$ cat config.mk
export PLATFORM = ihp-sg13g2
export DESIGN_NAME = instr_decode_stage_flat
export DESIGN_NICKNAME = d
export VERILOG_FILES = /design/src/rtl/instr_decode_stage_pkg.sv /design/src/rtl/instr_decode_stage_if.sv /design/src/rtl/instr_decode_stage_classify.sv /design/src/rtl/instr_decode_stage.sv /design/src/flat_wrapper.sv
export SDC_FILE = /design/constraint.sdc
export NUM_CORES = 1
export LEC_CHECK = 0
export BUFFER_PORTS_ARGS = -buffer_cell sg13g2_buf_4
export CAP_MARGIN = 20
export CORE_MARGIN = 20
export CORE_UTILIZATION = 48
export CTS_CLUSTER_SIZE = 5
export DETAILED_ROUTE_END_ITERATION = 7
export GPL_ROUTABILITY_DRIVEN = 0
export PLACE_DENSITY = 0.75
export SLEW_MARGIN = 0
export SYNTH_ARGS = -nofsm -noshare
export SYNTH_HDL_FRONTEND = slang
export SYNTH_SLANG_ARGS = --single-unit
export TNS_END_PERCENT = 100
$ cat constraint.sdc
create_clock -name clk -period 0.95 [get_ports clk]
set_input_delay 0.19 -clock clk [delete_from_list [all_inputs] [get_ports clk]]
set_output_delay 0.19 -clock clk [all_outputs]
set_load 0.02 [all_outputs]
$ cat src/rtl/instr_decode_stage_pkg.sv
// Shared MIPS instruction constants: class codes, opcode/funct values, decoded-entry struct.
package instr_decode_stage_pkg;

    typedef enum logic [3:0] {
        CLS_ADDU    = 4'd0,
        CLS_SUBU    = 4'd1,
        CLS_ORI     = 4'd2,
        CLS_LW      = 4'd3,
        CLS_SW      = 4'd4,
        CLS_BEQ     = 4'd5,
        CLS_LUI     = 4'd6,
        CLS_JAL     = 4'd7,
        CLS_JR      = 4'd8,
        CLS_SLL     = 4'd9,
        CLS_UNKNOWN = 4'hF
    } instr_cls_e;

    localparam logic [5:0] OP_RTYPE = 6'h00;
    localparam logic [5:0] OP_ORI   = 6'h0D;
    localparam logic [5:0] OP_LW    = 6'h23;
    localparam logic [5:0] OP_SW    = 6'h2B;
    localparam logic [5:0] OP_BEQ   = 6'h04;
    localparam logic [5:0] OP_LUI   = 6'h0F;
    localparam logic [5:0] OP_JAL   = 6'h03;

    localparam logic [5:0] FN_ADDU  = 6'h21;
    localparam logic [5:0] FN_SUBU  = 6'h23;
    localparam logic [5:0] FN_SLL   = 6'h00;
    localparam logic [5:0] FN_JR    = 6'h08;

    typedef struct packed {
        instr_cls_e  cls;
        logic [4:0]  rs;
        logic [4:0]  rt;
        logic [4:0]  rd;
        logic [4:0]  shamt;
        logic [15:0] imm16;
        logic [25:0] jaddr;
    } dec_t;

    localparam dec_t DEC_RST = '{cls: CLS_UNKNOWN, default: '0};

endpackage

$ cat src/rtl/instr_decode_stage_if.sv
// Fetch-side and control-side handshake bundle for the decode stage.
// out_illegal exists only when DECODE_ILLEGAL_TRAP_EN is defined.
interface instr_decode_stage_if;
    logic        in_valid;
    logic [31:0] in_word;
    logic        in_ready;
    logic        flush;
    logic        out_valid;
    logic        out_ready;
    logic [3:0]  out_instr;
    logic [4:0]  out_rs;
    logic [4:0]  out_rt;
    logic [4:0]  out_rd;
    logic [4:0]  out_shamt;
    logic [15:0] out_imm16;
    logic [25:0] out_jaddr;
`ifdef DECODE_ILLEGAL_TRAP_EN
    logic        out_illegal;
`endif

    modport slave (
        input  in_valid, in_word, flush, out_ready,
        output in_ready, out_valid, out_instr, out_rs, out_rt, out_rd,
               out_shamt, out_imm16, out_jaddr
`ifdef DECODE_ILLEGAL_TRAP_EN
        , output out_illegal
`endif
    );

    modport master (
        output in_valid, in_word, flush, out_ready,
        input  in_ready, out_valid, out_instr, out_rs, out_rt, out_rd,
               out_shamt, out_imm16, out_jaddr
`ifdef DECODE_ILLEGAL_TRAP_EN
        , input out_illegal
`endif
    );
endinterface

$ cat src/rtl/instr_decode_stage_classify.sv
// Combinational map from a MIPS word to its instruction class code.
module instr_classify
    import instr_decode_stage_pkg::*;
(
    input  logic [31:0] word,
    output instr_cls_e  cls
);
    logic [5:0] op;
    logic [5:0] funct;
    logic       unused_mid;

    assign op         = word[31:26];
    assign funct      = word[5:0];
    assign unused_mid = ^word[25:6];

    always_comb begin
        cls = CLS_UNKNOWN;
        case (op)
            OP_RTYPE: begin
                case (funct)
                    FN_ADDU: cls = CLS_ADDU;
                    FN_SUBU: cls = CLS_SUBU;
                    FN_SLL:  cls = CLS_SLL;
                    FN_JR:   cls = CLS_JR;
                    default: cls = CLS_UNKNOWN;
                endcase
            end
            OP_ORI:  cls = CLS_ORI;
            OP_LW:   cls = CLS_LW;
            OP_SW:   cls = CLS_SW;
            OP_BEQ:  cls = CLS_BEQ;
            OP_LUI:  cls = CLS_LUI;
            OP_JAL:  cls = CLS_JAL;
            default: cls = CLS_UNKNOWN;
        endcase
    end
endmodule

$ cat src/rtl/instr_decode_stage.sv
// Decode stage: classify + field split at input, 2-entry (main + skid) output buffer.
// Define DECODE_ILLEGAL_TRAP_EN to drop UNKNOWN words and raise a sticky out_illegal.
module instr_decode_stage
    import instr_decode_stage_pkg::*;
(
    input  logic                  clk,
    input  logic                  reset,
    instr_decode_stage_if.slave   bus
);
    instr_cls_e cls;
    dec_t       in_dec;
    dec_t       main_q, main_d, skid_q, skid_d;
    logic       main_vld_q, main_vld_d, skid_vld_q, skid_vld_d;
    logic       in_ready_q, in_ready_d;
    logic       push, pop, enq;

    instr_classify u_classify (.word(bus.in_word), .cls(cls));

    always_comb begin
        in_dec       = DEC_RST;
        in_dec.cls   = cls;
        in_dec.rs    = bus.in_word[25:21];
        in_dec.rt    = bus.in_word[20:16];
        in_dec.rd    = bus.in_word[15:11];
        in_dec.shamt = bus.in_word[10:6];
        in_dec.imm16 = bus.in_word[15:0];
        in_dec.jaddr = bus.in_word[25:0];
    end

    assign push = bus.in_valid && in_ready_q;
    assign pop  = main_vld_q && bus.out_ready;

`ifdef DECODE_ILLEGAL_TRAP_EN
    logic illegal_q, illegal_d;
    // UNKNOWN words still handshake on input but never reach the buffer.
    assign enq       = push && (cls != CLS_UNKNOWN);
    assign illegal_d = illegal_q || (push && !bus.flush && (cls == CLS_UNKNOWN));
    assign bus.out_illegal = illegal_q;

    always_ff @(posedge clk) begin
        if (reset) illegal_q <= 1'b0;
        else       illegal_q <= illegal_d;
    end
`else
    assign enq = push;
`endif

    // Skid only fills when main is stalled; it is always empty while main is empty.
    always_comb begin
        main_d     = main_q;
        skid_d     = skid_q;
        main_vld_d = main_vld_q;
        skid_vld_d = skid_vld_q;
        if (bus.flush) begin
            main_vld_d = 1'b0;
            skid_vld_d = 1'b0;
        end else if (!main_vld_q) begin
            if (enq) begin
                main_d     = in_dec;
                main_vld_d = 1'b1;
            end
        end else if (skid_vld_q) begin
            if (pop) begin
                main_d     = skid_q;
                skid_vld_d = 1'b0;
            end
        end else if (pop) begin
            main_d     = in_dec;
            main_vld_d = enq;
        end else if (enq) begin
            skid_d     = in_dec;
            skid_vld_d = 1'b1;
        end
        in_ready_d = !skid_vld_d;
    end

    always_ff @(posedge clk) begin
        if (reset) begin
            main_q     <= DEC_RST;
            skid_q     <= DEC_RST;
            main_vld_q <= 1'b0;
            skid_vld_q <= 1'b0;
            in_ready_q <= 1'b1;
        end else begin
            main_q     <= main_d;
            skid_q     <= skid_d;
            main_vld_q <= main_vld_d;
            skid_vld_q <= skid_vld_d;
            in_ready_q <= in_ready_d;
        end
    end

    assign bus.in_ready  = in_ready_q;
    assign bus.out_valid = main_vld_q;
    assign bus.out_instr = main_q.cls;
    assign bus.out_rs    = main_q.rs;
    assign bus.out_rt    = main_q.rt;
    assign bus.out_rd    = main_q.rd;
    assign bus.out_shamt = main_q.shamt;
    assign bus.out_imm16 = main_q.imm16;
    assign bus.out_jaddr = main_q.jaddr;
endmodule

$ cat src/flat_wrapper.sv
// flat-port wrapper written by rule: the top's interface ports become plain ports
module instr_decode_stage_flat import instr_decode_stage_pkg::*;
  (clk, reset, bus_in_valid, bus_in_word, bus_flush, bus_out_ready, bus_in_ready, bus_out_valid, bus_out_instr, bus_out_rs, bus_out_rt, bus_out_rd, bus_out_shamt, bus_out_imm16, bus_out_jaddr);
  instr_decode_stage_if bus_i ();
  input  logic clk;
  input  logic reset;
  input wire logic [$bits(bus_i.in_valid)-1:0] bus_in_valid;
  input wire logic [$bits(bus_i.in_word)-1:0] bus_in_word;
  input wire logic [$bits(bus_i.flush)-1:0] bus_flush;
  input wire logic [$bits(bus_i.out_ready)-1:0] bus_out_ready;
  output wire logic [$bits(bus_i.in_ready)-1:0] bus_in_ready;
  output wire logic [$bits(bus_i.out_valid)-1:0] bus_out_valid;
  output wire logic [$bits(bus_i.out_instr)-1:0] bus_out_instr;
  output wire logic [$bits(bus_i.out_rs)-1:0] bus_out_rs;
  output wire logic [$bits(bus_i.out_rt)-1:0] bus_out_rt;
  output wire logic [$bits(bus_i.out_rd)-1:0] bus_out_rd;
  output wire logic [$bits(bus_i.out_shamt)-1:0] bus_out_shamt;
  output wire logic [$bits(bus_i.out_imm16)-1:0] bus_out_imm16;
  output wire logic [$bits(bus_i.out_jaddr)-1:0] bus_out_jaddr;
  assign bus_i.in_valid = bus_in_valid;
  assign bus_i.in_word = bus_in_word;
  assign bus_i.flush = bus_flush;
  assign bus_i.out_ready = bus_out_ready;
  assign bus_in_ready = bus_i.in_ready;
  assign bus_out_valid = bus_i.out_valid;
  assign bus_out_instr = bus_i.out_instr;
  assign bus_out_rs = bus_i.out_rs;
  assign bus_out_rt = bus_i.out_rt;
  assign bus_out_rd = bus_i.out_rd;
  assign bus_out_shamt = bus_i.out_shamt;
  assign bus_out_imm16 = bus_i.out_imm16;
  assign bus_out_jaddr = bus_i.out_jaddr;
  instr_decode_stage u_core (.clk(clk), .reset(reset), .bus(bus_i));
endmodule
==> out/metrics.yaml <==
clocking:
  cts_buffers: 17
  clock-sinks: 63
  clk_pin_slew_worst_paths_ns: 0.03
  cts_buffer_depth: 2
  htree_levels: 4
  cts_hold_buf: 0
  cts_root_buffer: "buf_4"
  cts_tree: "done"
  worstSkewPairLatency_ns: 0.33
power:
  p_total_w: 0.006821
  ir_drop_mv: 9.622
  powerDensity_nw_per_um2: 714.1
  power_leakage_nw: 241.6
worst_setup_path:
  r2r_cells: 7
  crit_required_ns: 1.15
  reg2reg_slack_ns: -0.14
  r2r_start: "u_core.bus.out_valid"
  cp_max_fo: 8
  path_class: "flip-flop to flip-flop"
  arrival_ns: 1.29
  end_kind: "flip-flop"
  r2r-end: "u_core.skid_q[21]"
  start_kind: "flip-flop"
floorplan:
  rows: 28
  io_pins: 105
  core_area_um2: 11840
  dieArea_um2: 23190
  die_y_um: 152.3
  tapCellCount: 0
  start_util: 0.5112
  fp.dieW_um: 152.3
timing:
  worst_slack_ns: -0.1419
  fin_skew_ns: 0.007256
  finalHoldViolCount: 0
  rsz0062_at_grt: "yes"
  maxClockFrequency_mhz: 915.9
  period_needed_ns: 1.092
  tns_ns: -3.401
  drv_slew: 0
  slew_headroom: 0.8961
  fin_crit_sh: 1.149
  tightest_slew_ns: 0.2606
  setup_viol: 39
  drv_fanout: 1
grt:
  grt_pass1_wl_um: 21410
  grt.total_usage: 0.08182
  antenna_found_initial: 0
  grt_max_degree: 17
  first_global_vias: 3190
  gr-total-overflow: 0
yosys:
  synth.area.mux_share: 0.07796
  synthXorXnorAreaFrac: 0
  ys_seq_area_frac: 0.5101
  synth_comb_area_leader: "simple AND/OR/NAND/NOR gates"
  ys_warn_count: 1
  synthTopCellsByCount: "63 x dfrbpq_1, 62 x nor2_1, 55 x nand2_1"
  synth_compound_area_frac: 0.07943
  synth_top_cells_by_area: "dfrbpq_1 51%, mux2_1 7.8%, nor2_1 7.4%, nand2_1 6.6%, buf_1 5.8%"
  synth_top_area_share: 0.5101
  synthFlopType: "dfrbpq_1"
  ys_seq_elements: 63
  ys_types: 29
  avgSynthCellArea_um2: 15.84
  yosysTopAreaCell: "dfrbpq_1"
  synth_area_um2: 6051
  yosys.area_share.simple: 0.2429
  postSynthCellCount: 382
  yosysMostFrequentCell: "dfrbpq_1"
min_path:
  hold_path_startpoint: "bus_in_word[16]"
  hold_path.class: "primary input to flip-flop"
  hold_depth: 3
  min_to: "u_core.skid_q[16]"
status:
  outcome: "complete, but fails checks"
  violations: "fanout limit, setup timing"
route:
  ant_nets: 0
  dr.first_iter.drc_count: 184
  vias_per_cell: 5.343
  vias: 3206
  first_pass_iters: 4
  drc: 0
  wl_per_cell_um: 24.55
  drt-total-wl_um: 14730
job:
  drv_cap: 0
layout:
  drive_gt1_frac: 0.3933
  layoutNonFillerInstCount: 600
  syn2layout_area_growth_pct: 57.87
  final_nets: 624
  antenna_cells: 0
placement:
  dpl.cell_count: 557
  dp_hpwl_um: 10920
  port_buffers: 104
cell usage in the layout, fill, tap and decap left out, drive strengths merged, types with 3 or more instances in the layout:
cell type    n
a21oi       34
a22oi        5
and3         3
buf        214
dfrbpq      63
inv          7
mux2        26
nand2       55
nand2b       3
nand3b       5
nor2        62
nor2b        3
nor3        28
nor4         7
o21ai       11
tiehi       63
worst max path at each step:
stage / cells after the start / slack, ns / end / start
final: 7 / -0.14 / u_core.skid_q[21] / u_core.bus.out_valid
after global routing: 7 / -0.23 / u_core.skid_q[5] / u_core.bus.out_valid
after CTS: 6 / -0.06 / u_core.skid_q[1] / u_core.bus.in_ready
after detailed placement: 6 / -0.19 / u_core.skid_q[24] / bus_in_valid
after global placement: 6 / -0.15 / u_core.skid_q[9] / bus_in_valid
after floorplan: 5 / -0.08 / u_core.skid_q[10] / u_core.bus.out_valid
layer usage:
metal   track usage  routed length [um]
Metal2       0.2131                8410
Metal5            0                   0
Metal4     0.001567                 417
Metal3       0.1234                5902
through the flow:
step	area, um^2	hold slack, ns	utilization	setup WS [ns]
2_1_floorplan	6546	0.2772	-	-0.07768
3_3_place_gp	8270	0.2820	0.6987	-0.1470
3_5_place_dp	8270	0.2913	0.6987	-0.1892
4_1_cts	9077	0.01753	0.7669	-0.06032
5_1_grt	9553	0.001731	0.8070	-0.2314
6_report	9553	0.03310	0.8070	-0.1419
final cells by class:
| cell class | count | area (um^2) |
|---|---|---|
| inverters | 6 | 32.66 |
| clock inverters | 1 | 5.443 |
| tie cells | 63 | 457.2 |
| multi-input cells | 253 | 2718 |
| fillers | 437 | 2284 |
| repair buffers | 183 | 2756 |
| flip-flops and latches | 63 | 3090 |
| clock buffers | 31 | 493.5 |
worst max-delay path, stage by stage (launching register included):
cell	delay [ns]
dfrbpq_2	0.19
nand3_1	0.14
buf_1	0.10
or4_2	0.23
buf_16	0.11
buf_16	0.08
nand2_1	0.06
a21oi_2	0.06
power breakdown:
part           internal (W)  switching (W)  total, W
sequential          0.00366      0.0000549   0.00371
clock               0.00143       0.000803   0.00224
combinational      0.000452       0.000420  0.000872
logic make-up after synthesis:
group                  after synthesis
muxes                               26
and+or+nand+nor                    176
other                                1
buffers and inverters               65
DFF                                 63
AOI/OAI and AO/OA                   51
registers in the layout (all words and copies together) (netlist names):
| signal | flops |
|---|---|
| u_core.bus.out_instr | 4 |
| u_core.skid_q | 30 |
| u_core.bus.out_valid | 1 |
| u_core.bus.out_rs | 4 |
| u_core.bus.out_jaddr | 22 |
| u_core.skid_vld_q | 1 |
| u_core.bus.in_ready | 1 |
what timing repair did:
action / in CTS / in global routing
pin swaps: 10 / 28
gates resized for setup: 41 / 61
endpoints found under the setup margin: 59 / 63
setup buffers: 8 / 7
No activity file was read; power rests on OpenSTA's default activity.
